$ cat src/rtl/weight_sched_pkg.sv
// rtl/weight_sched_pkg.sv - shared constants, FSM state type and job legality check for the weight RAM scheduler
package weight_sched_pkg;

    localparam int DATA_WIDTH  = 16;
    localparam int KS_MAX      = 5;
    localparam int SLOTS       = 4;
    localparam int SLOT_STRIDE = KS_MAX * KS_MAX;
    localparam int WADDR_W     = 5;
    localparam int RADDR_W     = 10;

    typedef enum logic [2:0] {
        ST_IDLE,
        ST_CHECK,
        ST_LOAD,
        ST_READ,
        ST_DONE
    } state_t;

    function automatic logic job_legal(input logic [2:0] ks, input logic [2:0] slice_num);
        return (ks != 3'd0) && (ks <= 3'(KS_MAX)) &&
               (slice_num != 3'd0) && (slice_num <= 3'(SLOTS));
    endfunction

endpackage

$ cat src/rtl/weight_addr_gen.sv
// rtl/weight_addr_gen.sv - slot/row/col read counters producing the row-major kernel word address
module weight_addr_gen
    import weight_sched_pkg::*;
(
    input  logic               clk,
    input  logic               rst,
    input  logic               clear,
    input  logic               advance,
    input  logic [2:0]         ks,
    input  logic [2:0]         slice_num,
    output logic [RADDR_W-1:0] ram_addr_read,
    output logic               last_in_slice,
    output logic               last_in_job
);

    logic [1:0] slot;
    logic [2:0] row;
    logic [2:0] col;
    logic [2:0] ks_m1;
    logic [2:0] slice_m1;

    assign ks_m1         = ks - 3'd1;
    assign slice_m1      = slice_num - 3'd1;
    assign last_in_slice = (row == ks_m1) && (col == ks_m1);
    assign last_in_job   = last_in_slice && ({1'b0, slot} == slice_m1);

    // Slots sit at a fixed 25-word stride regardless of ks; rows at a fixed 5-word stride.
    assign ram_addr_read = RADDR_W'(slot) * RADDR_W'(SLOT_STRIDE)
                         + RADDR_W'(row) * RADDR_W'(KS_MAX)
                         + RADDR_W'(col);

    always_ff @(posedge clk) begin
        if (rst || clear) begin
            slot <= 2'd0;
            row  <= 3'd0;
            col  <= 3'd0;
        end else if (advance) begin
            if (col == ks_m1) begin
                col <= 3'd0;
                if (row == ks_m1) begin
                    row  <= 3'd0;
                    slot <= slot + 2'd1;
                end else begin
                    row <= row + 3'd1;
                end
            end else begin
                col <= col + 3'd1;
            end
        end
    end

endmodule

$ cat src/rtl/weight_ram_scheduler.sv
// rtl/weight_ram_scheduler.sv - loads kernel slices into the weight RAM, then streams them to the MAC
// Optional stall counter output perf_stall_cnt when WEIGHT_SCHED_PERF_EN is defined.
module weight_ram_scheduler
    import weight_sched_pkg::*;
(
    input  logic                   clk,
    input  logic                   rst,
    input  logic                   start,
    input  logic [2:0]             ks,
    input  logic [2:0]             slice_num,
    input  logic                   load_valid,
    output logic                   load_ready,
    input  logic [399:0]           load_data,
    output logic                   ram_ena_w,
    output logic [WADDR_W-1:0]     ram_addr_write,
    output logic [399:0]           ram_din,
    output logic                   ram_ena_r,
    output logic [RADDR_W-1:0]     ram_addr_read,
    input  logic [DATA_WIDTH-1:0]  ram_dout,
    output logic [DATA_WIDTH-1:0]  w_data,
    output logic                   w_valid,
    input  logic                   w_ready,
    output logic                   w_last,
    output logic                   busy,
    output logic                   done,
    output logic                   err
`ifdef WEIGHT_SCHED_PERF_EN
    ,
    output logic [15:0]            perf_stall_cnt
`endif
);

    state_t     state;
    logic [2:0] ks_r;
    logic [2:0] slices_r;
    logic [1:0] wslot;
    logic       issued_all;
    logic       stall;
    logic       issue;
    logic       last_in_slice;
    logic       last_in_job;

    assign stall          = w_valid & ~w_ready;
    // A new read would overwrite ram_dout, so hold off while the MAC is stalling us.
    assign issue          = (state == ST_READ) & ~issued_all & ~stall;
    assign load_ready     = (state == ST_LOAD);
    assign ram_ena_w      = load_ready & load_valid;
    assign ram_addr_write = {3'b000, wslot};
    assign ram_din        = load_data;
    assign ram_ena_r      = issue;
    assign w_data         = ram_dout;
    assign busy           = (state != ST_IDLE);

    weight_addr_gen u_addr_gen (
        .clk           (clk),
        .rst           (rst),
        .clear         (state != ST_READ),
        .advance       (issue),
        .ks            (ks_r),
        .slice_num     (slices_r),
        .ram_addr_read (ram_addr_read),
        .last_in_slice (last_in_slice),
        .last_in_job   (last_in_job)
    );

    always_ff @(posedge clk) begin
        if (rst) begin
            state      <= ST_IDLE;
            ks_r       <= 3'd0;
            slices_r   <= 3'd0;
            wslot      <= 2'd0;
            issued_all <= 1'b0;
            w_valid    <= 1'b0;
            w_last     <= 1'b0;
            done       <= 1'b0;
            err        <= 1'b0;
        end else begin
            w_valid <= issue | stall;
            if (issue) begin
                w_last <= last_in_slice;
            end else if (!stall) begin
                w_last <= 1'b0;
            end
            done <= 1'b0;
            err  <= 1'b0;
            case (state)
                ST_IDLE: begin
                    if (start) begin
                        ks_r       <= ks;
                        slices_r   <= slice_num;
                        wslot      <= 2'd0;
                        issued_all <= 1'b0;
                        state      <= ST_CHECK;
                    end
                end
                ST_CHECK: begin
                    if (job_legal(ks_r, slices_r)) begin
                        state <= ST_LOAD;
                    end else begin
                        done  <= 1'b1;
                        err   <= 1'b1;
                        state <= ST_DONE;
                    end
                end
                ST_LOAD: begin
                    if (ram_ena_w) begin
                        if ({1'b0, wslot} == slices_r - 3'd1) begin
                            wslot <= 2'd0;
                            state <= ST_READ;
                        end else begin
                            wslot <= wslot + 2'd1;
                        end
                    end
                end
                ST_READ: begin
                    if (issue && last_in_job) begin
                        issued_all <= 1'b1;
                    end
                    // Once everything is issued the only word in flight is the final one.
                    if (issued_all && w_valid && w_ready) begin
                        done  <= 1'b1;
                        state <= ST_DONE;
                    end
                end
                ST_DONE: begin
                    state <= ST_IDLE;
                end
                default: begin
                    state <= ST_IDLE;
                end
            endcase
        end
    end

`ifdef WEIGHT_SCHED_PERF_EN
    always_ff @(posedge clk) begin
        if (rst) begin
            perf_stall_cnt <= 16'd0;
        end else if (state == ST_IDLE && start) begin
            perf_stall_cnt <= 16'd0;
        end else if (stall && perf_stall_cnt != 16'hFFFF) begin
            perf_stall_cnt <= perf_stall_cnt + 16'd1;
        end
    end
`endif

endmodule

$ cat config.mk
export PLATFORM = asap7
export DESIGN_NAME = weight_ram_scheduler
export DESIGN_NICKNAME = d
export VERILOG_FILES = /design/src/rtl/weight_sched_pkg.sv /design/src/rtl/weight_addr_gen.sv /design/src/rtl/weight_ram_scheduler.sv
export SDC_FILE = /design/constraint.sdc
export NUM_CORES = 1
export LEC_CHECK = 0
export BUFFER_PORTS_ARGS = -buffer_cell BUFx2_ASAP7_75t_R
export CORE_AREA = 3 3 26.4 26.6
export CORNER = BC
export DETAILED_ROUTE_END_ITERATION = 8
export DIE_AREA = 0 0 29.4 29.6
export HOLD_SLACK_MARGIN = 8.0
export SYNTH_ARGS = -nofsm -noshare
export SYNTH_HDL_FRONTEND = slang
export SYNTH_HIERARCHICAL = 1
export SYNTH_MINIMUM_KEEP_SIZE = 0
export SYNTH_SLANG_ARGS = --single-unit
$ cat constraint.sdc
# times in ps, capacitances in fF
create_clock -name clk -period 340 [get_ports clk]
set_input_delay 51 -clock clk [delete_from_list [all_inputs] [get_ports clk]]
set_output_delay 51 -clock clk [all_outputs]
set_load 3 [all_outputs]
## Word level (Yosys, flattened, before mapping)

Cells that the tools add are included.

- $add $sub $neg: 8
- Bitwise gates (word level): 9
- Multipliers: 2
- Multiplexer cells: 20
- Reductions and logical operators: 22
- Order comparisons: 2
- Equality and inequality tests: 14

Operators by type and width:

| cell | count |
|---|---|
| $mux 3 | 7 |
| $pmux 3 s4 | 1 |
| $add 10x3->10 | 1 |
| $ne 2x1->1 const B | 5 |
| $reduce_and 3->1 | 3 |
| $reduce_bool 3->1 | 3 |
| $add 7x6->8 | 1 |
| $logic_and 1x1->1 | 8 |
| $mul 2x5->7 const B | 1 |
| $add 3x1->3 const B | 2 |
| $eq 2x3->1 | 2 |
| $eq 3x2->1 const B | 2 |
| $eq 3x3->1 | 2 |
| $le 3x3->1 const B | 2 |
| $mul 3x3->6 const B | 1 |
| $mux 1 | 6 |
| $mux 2 | 3 |
| $sub 3x1->3 const B | 2 |
| $add 2x1->2 const B | 2 |
| $and 1x1->1 | 4 |
| $not 1->1 | 4 |
| $pmux 1 s2 | 2 |
| $pmux 2 s2 | 1 |
| $reduce_and 2->1 | 2 |
| 9 further kinds | 10 |

- Output and inout port bits: 439
- Logic and storage cells: 89
- Bits in registers: 24
- Bits of input ports: 427

## Longest topological paths before layout

Gate-level depths: netlist of the first run.

- Depth after elaboration: 7
- Depth in mapped cells: 11
- Depth with buffers taken out: 9

## Hierarchy

The synthesis of the first run kept the hierarchy.

Modules (own cells, without submodules):

| module | cells each | area each (µm²) | times used | seq. area each (µm²) |
|---|---|---|---|---|
| weight_ram_scheduler | 519 | 42.778 | 1 | 4.666 |
| weight_addr_gen | 110 | 13.195 | 1 | 2.333 |

## Least setup slack after synthesis of the first run

OpenSTA, ideal clock, no wires.

- Path kind: flip-flop to output port
- Start point: reg u_addr_gen.slot[1]
- End point: out ram_addr_read[4]
- Cell stages (with the launch flop): 6
- Arrival time: 218.7 ps
- Path buffers: 0
- Required time: 289.0 ps
- Setup slack: 70.3 ps
- Cells stage by stage: DFFHQNx1 > FAx1 > AND2x2 > MAJx2 > NAND2x2 > FAx1

- Longest elaborated chain between the ends: 3

Ends and longest elaborated chain:

| item | RTL line | text |
|---|---|---|
| start: declaration | weight_addr_gen.sv:16 | `logic [1:0] slot;` |
| start signal: assignment | weight_addr_gen.sv:42 | `slot <= slot + 2'd1;` |
| $mul 2x5->7 | weight_addr_gen.sv:28 | `assign ram_addr_read = RADDR_W'(slot) * RADDR_W'(SLOT_STRIDE)` |
| $add 7x6->8 | weight_addr_gen.sv:29 | `+ RADDR_W'(row) * RADDR_W'(KS_MAX)` |
| $add 10x3->10 | weight_addr_gen.sv:30 | `+ RADDR_W'(col);` |
| end: declaration | weight_ram_scheduler.sv:18 | `output logic [RADDR_W-1:0] ram_addr_read,` |

Every way passes these cells.

## Worst setup path in the final report of the first run

- Start point: reg u_addr_gen.row[0]
- End point: out ram_addr_read[5]

- Longest elaborated chain between the ends: 3

Ends and longest elaborated chain:

| item | RTL line | text |
|---|---|---|
| start: declaration | weight_addr_gen.sv:17 | `logic [2:0] row;` |
| start signal: assignment | weight_addr_gen.sv:44 | `row <= row + 3'd1;` |
| $mul 3x3->6 | weight_addr_gen.sv:29 |  |
| $add 7x6->8 | weight_addr_gen.sv:29 |  |
| $add 10x3->10 | weight_addr_gen.sv:30 |  |

Every way passes these cells.

==> results_dict.tcl, run 1 <==
set metrics [dict create \
    clk_pin_slew_ps 14 \
    power_density_nw_per_um2 8161 \
    startpoint_type "register" \
    cts_made_buffers 3 \
    first_iter_violations 44 \
    m2_length_um 325 \
    worst-r2r-cell-count 9 \
    postCtsSetupBuffers 0 \
    total_leakage_power_nw 18.74 \
    setup_tns_ps 0 \
    setup_viol 0 \
    detail_route.wl_per_cell_um 7.250 \
    min_period_ps 319.9 \
    cts_tree "built" \
    h-tree-depth 1 \
    timing.rr.end "u_addr_gen/row[2]" \
    arrival_ps 269 \
    r2r_slack_ps 77 \
    io_pins 866 \
    synth.area.top_cells "BUFx2, DFFHQNx1, XNOR2x2" \
    final-instance-count-excl-fill 408 \
    synth-xor-area-share 0.05470 \
    routed-wl-m4_um 970 \
    coreArea_um2 541.7 \
    avgSynthCellArea_um2 0.08899 \
    cts.path.max_buffers 2 \
    die_y_um 29.60 \
    yosysTopAreaCell "BUFx2" \
    drc 0 \
    initial_core_util 0.1033 \
    final_common_cell "INVx1" \
    critPathLaunch "u_addr_gen/row[0]" \
    rsz0062_at_grt "false" \
    cts.sinks 24 \
    vias 2890 \
    area_growth_pct -42.28 \
    crit_path_end_kind "primary output" \
    yosysSeqAreaShare 0.1250 \
    cp.required_ps 289 \
    cts-hold-fix-buffers 0 \
    peakVddDrop_mv 2.861 \
    wl_mm 2.958 \
    diodes 0 \
    status "completed" \
    port_buffers 27 \
    finalNetCount 667 \
    yosys.area_share.adder 0.01563 \
    clock_skew_ps 2.120 \
    postRouteAntennaNets 0 \
    synth-simple-area-share 0.1138 \
    grt_max_degree 15 \
    first_pass_iters 4 \
    place_hpwl_mm 2.648 \
    yosys_warnings 33 \
    hold_violations 0 \
    wl_m3_um 331 \
    synth_area_um2 55.97 \
    worstPathMaxFanout 9 \
    dp_cells 404 \
    cts_root_buf "BUFx8" \
    crit_path_end "ram_addr_read[5]" \
    place.gp.congestion 0.5112 \
    rows 86 \
    die-area_um2 870.2 \
    hold_class "input pin to register" \
    ys_ff_latch 24 \
    grt.total_usage 0.03725 \
    slew_headroom 0.7744 \
    ys_types 37 \
    synth_compound_area_frac 0.09430 \
    final_cell_mix "INVx1, BUFx2, DFFHQNx1" \
    path_class "register to primary output" \
    worst_pin_slew_ps 72.21 \
    grt_pass1_wl_mm 3.304 \
    postPlaceCellArea_um2 31.71 \
    die_w_um 29.40 \
    drive_gt1_frac 0.3898 \
    finalInstanceArea_um2 32.31 \
    r2r-start "state[1]" \
    via_per_inst 7.083 \
    grt_pass1_vias 2601 \
    slew_viol_final 0 \
    clock.fmax_mhz 3126 \
    clock_latency_ps 37 \
    finalCoreUtilization 0.05965 \
    grt_remaining_overflow 0 \
    synth_cells 629 \
    finalPower_mw 0.2637 \
    synth_top_area_frac 0.5535 \
    route.top_layer_used "M7" \
    drv_cap 0 \
    cts_resized 0 \
    synth_comb_area_leader "buffers and inverters" \
    layout_worst_path_cycle_share 0.9410 \
]
-- logic make-up after synthesis --
logic type,count (synthesis)
simple gates,67
flops,24
buf+inv,466
xor+xnor,19
compound gates,46
fa+ha+maj,5
other cells,2
-- cells in the mapped netlist --
cell      instances
BUFx2           425
INVx1            30
DFFHQNx1         24
AND3x1           12
AO21x1           12
XNOR2x2          12
OA211x2          11
AND4x1           10
OR3x1            10
AND2x2            9
NAND2x1           6
XOR2x2            6
AOI21x1           5
INVx2             5
NOR2x1            5
OAI21x1           5
OA21x2            4
OR4x1             4
BUFx6f            3
FAx1              3
OR2x2             3
OR5x1             3
AND2x4            2
AO22x1            2
AO32x1            2
AOI211x1          2
BUFx3             2
MAJx2             2
TIELOx1           2
AND3x2            1
AND5x1            1
AO221x1           1
AO22x2            1
AO31x2            1
INVx5             1
NAND2x2           1
XOR2x1            1
-- worst max-delay path, stage by stage (launching register included) --
cell and delay (ps):
DFFHQNx1 59, INVx2 25, FAx1 25, INVx1 10, AND2x2 18, MAJx2 22
NAND2x2 9, FAx1 18, XNOR2x2 28, BUFx2 17
-- layout make-up --
cell class	instances	area, um2
Tap cell	172	5.016
Timing Repair Buffer	29	2.143
Fill cell	1886	509.4
Clock buffer	3	0.5249
Clock inverter	1	0.07290
Tie cell	6	0.2624
Multi-Input combinational cell	137	15.59
Inverter	36	1.706
Sequential cell	24	6.998
-- report_power, final --
part           internal (mW)  switching [mW]
Combinational         0.0279          0.0354
Sequential             0.114         0.00696
Clock                 0.0417          0.0372
Total                  0.184          0.0796
-- metrics by stage --
step                      setup slack, ps  hold WS (ps)
final                               20.06         25.50
after global routing                6.357         24.13
after CTS                           15.43         21.98
after detailed placement            58.93         45.66
after global placement              60.14         45.27
after floorplan                     70.28         43.35
-- flip-flops by register name (all words and copies together) (netlist names) --
| name | count |
|---|---|
| issued_all | 1 |
| u_addr_gen/col | 3 |
| u_addr_gen/slot | 2 |
| u_addr_gen/row | 3 |
| w_valid | 1 |
| done | 1 |
| ks_r | 3 |
| slices_r | 3 |
| wslot | 2 |
| state | 3 |
| w_last | 1 |
| err | 1 |
-- routing by layer --
layer  global-route usage  up-vias
M7              0.0004531        -
M6                0.02927       14
M5                0.07822      278
M4                0.07083      577
M3                0.01716      245
M2                0.02207     1024
M1                      -      752
-- worst min-delay path by stage --
stage,from,end,cells past startpoint
floorplan,w_last,w_last,2
global placement,w_last,w_last,2
detailed placement,w_last,w_last,2
CTS,rst,w_last,2
global route,rst,w_last,2
finish,rst,w_last,2
No activity file was read; power rests on OpenSTA's default activity.
==> run 2: changes to the inputs <==
Settings changed: BUFFER_PORTS_ARGS -buffer_cell BUFx2_ASAP7_75t_R to -buffer_cell BUFx4_ASAP7_75t_R.
==> results_dict.tcl, run 2 (synthesis gave the netlist of run 1 again) <==
set metrics [dict create \
    layout_worst_path_cycle_share 0.9447 \
    wl_mm 2.952 \
    dp_cells 405 \
    coreArea_um2 541.7 \
    slew_headroom 0.7680 \
    status "completed" \
    grt_max_degree 15 \
    cts_tree "built" \
    final_cell_mix "INVx1, BUFx4, DFFHQNx1" \
    power_density_nw_per_um2 8018 \
    holdPathEnd "w_last" \
    hold_violations 0 \
    final-instance-count-excl-fill 409 \
    slew_viol_final 0 \
    r2r_slack_ps 79 \
    timing.rr.end "u_addr_gen/row[2]" \
    place_hpwl_mm 2.657 \
    grt_pass1_vias 2678 \
    place.gp.congestion 0.5101 \
    rows 86 \
    cts_root_buf "BUFx8" \
    postRouteAntennaNets 0 \
    first_pass_iters 4 \
    cts.sinks 24 \
    die_y_um 29.60 \
    drc 0 \
    detail_route.wl_per_cell_um 7.218 \
    first_iter_violations 63 \
    io_pins 866 \
    worst_pin_slew_ps 74.23 \
    total_leakage_power_nw 19.85 \
    critical_path.cell_chain "INVx2 > FAx1 > INVx1 > AND2x2 > MAJx2 > NAND2x2 > FAx1 > XNOR2x2 > BUFx4" \
    clock_skew_ps 2.488 \
    setup_viol 0 \
    cp.required_ps 289 \
    cts-hold-fix-buffers 0 \
    min_period_ps 321.2 \
    clk_pin_slew_ps 15 \
    arrival_ps 270 \
    die_w_um 29.40 \
    h-tree-depth 1 \
    cts_resized 0 \
    n_fill_cell 1877 \
    hold_class "input pin to register" \
    wl_m3_um 340 \
    diodes 0 \
    timing.hold.ws_ps 27.28 \
    cts_made_buffers 3 \
    cts.path.max_buffers 2 \
    drv_cap 0 \
    finalNetCount 668 \
    m2_length_um 316 \
    grt_pass1_wl_mm 3.333 \
    clock_latency_ps 37 \
    crit_buf_inv 3 \
    worst-r2r-cell-count 9 \
    die-area_um2 870.2 \
    area_growth_pct -40.71 \
    vias 2875 \
    startpoint_type "register" \
    cp_common_cell "FAx1" \
    crit_slowest_cell "DFFHQNx1" \
    clock.fmax_mhz 3113 \
    routed-wl-m4_um 966 \
    via_per_inst 7.029 \
    peakVddDrop_mv 2.539 \
    setup_tns_ps 0 \
    min_from "rst" \
    postCtsSetupBuffers 0 \
    holdPathStages 2 \
    initial_core_util 0.1033 \
    worstPathMaxFanout 9 \
    drive_gt1_frac 0.3924 \
    rsz0062_at_grt "false" \
    final_common_cell "INVx1" \
    port_buffers 27 \
    grt_remaining_overflow 0 \
    path_class "register to primary output" \
    slowest_delay_ps 59 \
    grt.total_usage 0.03740 \
    finalPower_mw 0.2661 \
    r2r-start "state[1]" \
    critical-path-top-delay-family "adder cells" \
    crit_path_end_kind "primary output" \
]
run 2: changes by cell type in the layout (fill, tap and decap cells not counted), sizes merged:
cell and change:
BUF +1
run 2: stage by stage:
step / setup WS (ps) / utilization / cell area [um2]
after CTS: 13.59 / 0.06126 / 33.18
after detailed placement: 57.65 / 0.06016 / 32.59
final: 18.82 / 0.06126 / 33.18
after global placement: 57.31 / 0.06016 / 32.59
after floorplan: 70.28 / - / 56.15
after global routing: 6.491 / 0.06126 / 33.18
run 2: final cells by class:
cell class,count,area [um2],area share
inverter,36,1.706,0.05141
clock buffer,3,0.5249,0.01582
sequential,24,6.998,0.2109
tap,172,5.016,0.1511
clock inverter,1,0.07290,0.002197
timing repair buffer,30,3.018,0.09095
tie,6,0.2624,0.007909
multi-input combinational,137,15.59,0.4697
run 2: worst reg2reg max path: stages, from the launching register on:
cell and delay [ps]:
DFFHQNx1 65, INVx5 14, AND3x2 24, OA211x2 29, INVx1 12, AO21x1 18, AO31x2 25, OR3x1 29
XOR2x2 26, AND2x2 14
run 2: how the worst max path moves through the flow:
stage	startpoint	endpoint	depth (start not counted)
2_1_floorplan	u_addr_gen/slot[1]	ram_addr_read[4]	5
3_3_place_gp	u_addr_gen/row[0]	ram_addr_read[5]	9
3_5_place_dp	u_addr_gen/row[0]	ram_addr_read[5]	9
4_1_cts	u_addr_gen/row[0]	ram_addr_read[5]	9
5_1_grt	u_addr_gen/row[0]	ram_addr_read[5]	9
6_report	u_addr_gen/row[0]	ram_addr_read[5]	9
run 2: per-layer routing:
layer  share of wire  vias up  GRT usage
M1                 -      754          -
M2              0.11     1023    0.02187
M3              0.12      267    0.01835
M4              0.33      553    0.07096
M5              0.37      262    0.07777
M6             0.076       16    0.02927
M7            0.0010        -  0.0001942
run 2: report_power, final:
| group | switching, mW | leakage, nW | internal (mW) |
|---|---|---|---|
| clock network | 0.0365 | 0.506 | 0.0417 |
| registers | 0.00695 | 3.93 | 0.114 |
| logic | 0.0356 | 15.4 | 0.0308 |
| total | 0.0791 | 19.9 | 0.187 |
==> run 3: changes to the inputs <==
Settings changed: SETUP_SLACK_MARGIN set to 30.0.
==> results_dict.tcl, run 3 (synthesis gave the netlist of run 1 again) <==
set metrics [dict create \
    status "completed" \
    cp.required_ps 289 \
    crit_buf_inv 2 \
    via_per_inst 7.014 \
    setup_tns_ps 0 \
    die_y_um 29.60 \
    grt_remaining_overflow 0 \
    first_pass_iters 4 \
    grt.total_usage 0.03749 \
    critical_path.cell_chain "BUFx6f > XOR2x2 > XNOR2x2 > MAJx2 > NAND2x2 > FAx1 > XNOR2x2 > BUFx4" \
    crit_slowest_cell "DFFHQNx2" \
    grt_pass1_vias 2696 \
    cts_root_buf "BUFx8" \
    peakVddDrop_mv 2.540 \
    rows 86 \
    wl_mm 2.966 \
    total_leakage_power_nw 21.48 \
    worstPathMaxFanout 3 \
    die-area_um2 870.2 \
    arrival_ps 251 \
    area_growth_pct -39.10 \
    port_buffers 27 \
    postRouteAntennaNets 0 \
    layout_worst_path_cycle_share 0.8875 \
    clk_pin_slew_ps 14 \
    clock_skew_ps 2.252 \
    power_density_nw_per_um2 7812 \
    io_pins 866 \
    die_w_um 29.40 \
    clock.fmax_mhz 3314 \
    drive_gt1_frac 0.4268 \
    finalPower_mw 0.2663 \
    drc 0 \
    vias 2932 \
    hold_class "input pin to register" \
    slowest_delay_ps 50 \
    h-tree-depth 1 \
    first_iter_violations 69 \
    min_period_ps 301.8 \
    initial_core_util 0.1033 \
    startpoint_type "register" \
    cp_common_cell "XNOR2x2" \
    place.gp.congestion 0.5101 \
    finalInstanceArea_um2 34.09 \
    hold_violations 0 \
    diodes 0 \
    cts-hold-fix-buffers 0 \
    final_common_cell "INVx1" \
    slew_viol_final 0 \
    detail_route.wl_per_cell_um 7.096 \
    grt_max_degree 15 \
    cts_tree "built" \
    clock_latency_ps 36 \
    cts_made_buffers 3 \
    drv_cap 0 \
    worst_pin_slew_ps 73.74 \
    place_hpwl_mm 2.657 \
    grt_pass1_wl_mm 3.343 \
    setup_viol 0 \
    cts.sinks 24 \
    coreArea_um2 541.7 \
    final_cell_mix "INVx1, BUFx4, DFFHQNx1" \
    timing.hold.ws_ps 27.24 \
    critical-path-top-delay-family "XOR/XNOR gates" \
    postPlaceCellArea_um2 32.59 \
    slew_headroom 0.7696 \
    finalNetCount 677 \
    path_class "register to primary output" \
    crit_path_end_kind "primary output" \
    cts.path.max_buffers 2 \
    rsz0062_at_grt "false" \
]
[run 3: final cells by class]
type / instances / area, um2
Clock buffer: 3 / 0.5249
Clock inverter: 1 / 0.07290
Fill cell: 1876 / 507.6
Inverter: 36 / 1.720
Multi-Input combinational cell: 137 / 15.59
Sequential cell: 24 / 7.042
Tap cell: 172 / 5.016
Tie cell: 6 / 0.2624
Timing Repair Buffer: 39 / 3.864
[run 3: layer usage]
metal / wire length, um / part of all wire / up-vias / GRT usage
M1: - / - / 774 / -
M2: 323 / 0.11 / 1068 / 0.02218
M3: 349 / 0.12 / 259 / 0.01848
M4: 968 / 0.33 / 567 / 0.07061
M5: 1097 / 0.37 / 252 / 0.07777
M6: 223 / 0.075 / 12 / 0.02983
M7: 3 / 0.0010 / - / 0.0001942
[run 3: worst paths after layout]
check / startpoint / to / slack [ps] / cells past startpoint
setup reg to reg: state[1] / u_addr_gen/row[2] / 79 / 9
setup / recovery: u_addr_gen/row[0] / ram_addr_read[5] / 38 / 8
hold / removal: rst / w_last / 27 / 2
hold reg to reg: w_last / w_last / 46 / 2
[run 3: report_power, final]
group	total, mW	switching (mW)	internal [mW]
registers	0.121	0.00692	0.114
clock network	0.0782	0.0366	0.0417
logic	0.0666	0.0358	0.0308
[run 3: metrics by stage]
stage | worst slack, ps | std cells | utilization
3_5_place_dp | 57.65 | 405 | 0.06016
4_1_cts | 31.40 | 414 | 0.06223
5_1_grt | 30.75 | 418 | 0.06293
3_3_place_gp | 57.31 | 405 | 0.06016
6_report | 38.25 | 418 | 0.06293
2_1_floorplan | 70.28 | 633 | -
[run 3: repair_timing]
| item | in CTS | in global routing |
|---|---|---|
| gates resized for setup | 2 | 2 |
| setup endpoints to repair | 3 | 2 |
| setup buffers | 5 | 4 |
| cloned | 0 | 0 |
| pin swaps | 1 | 4 |
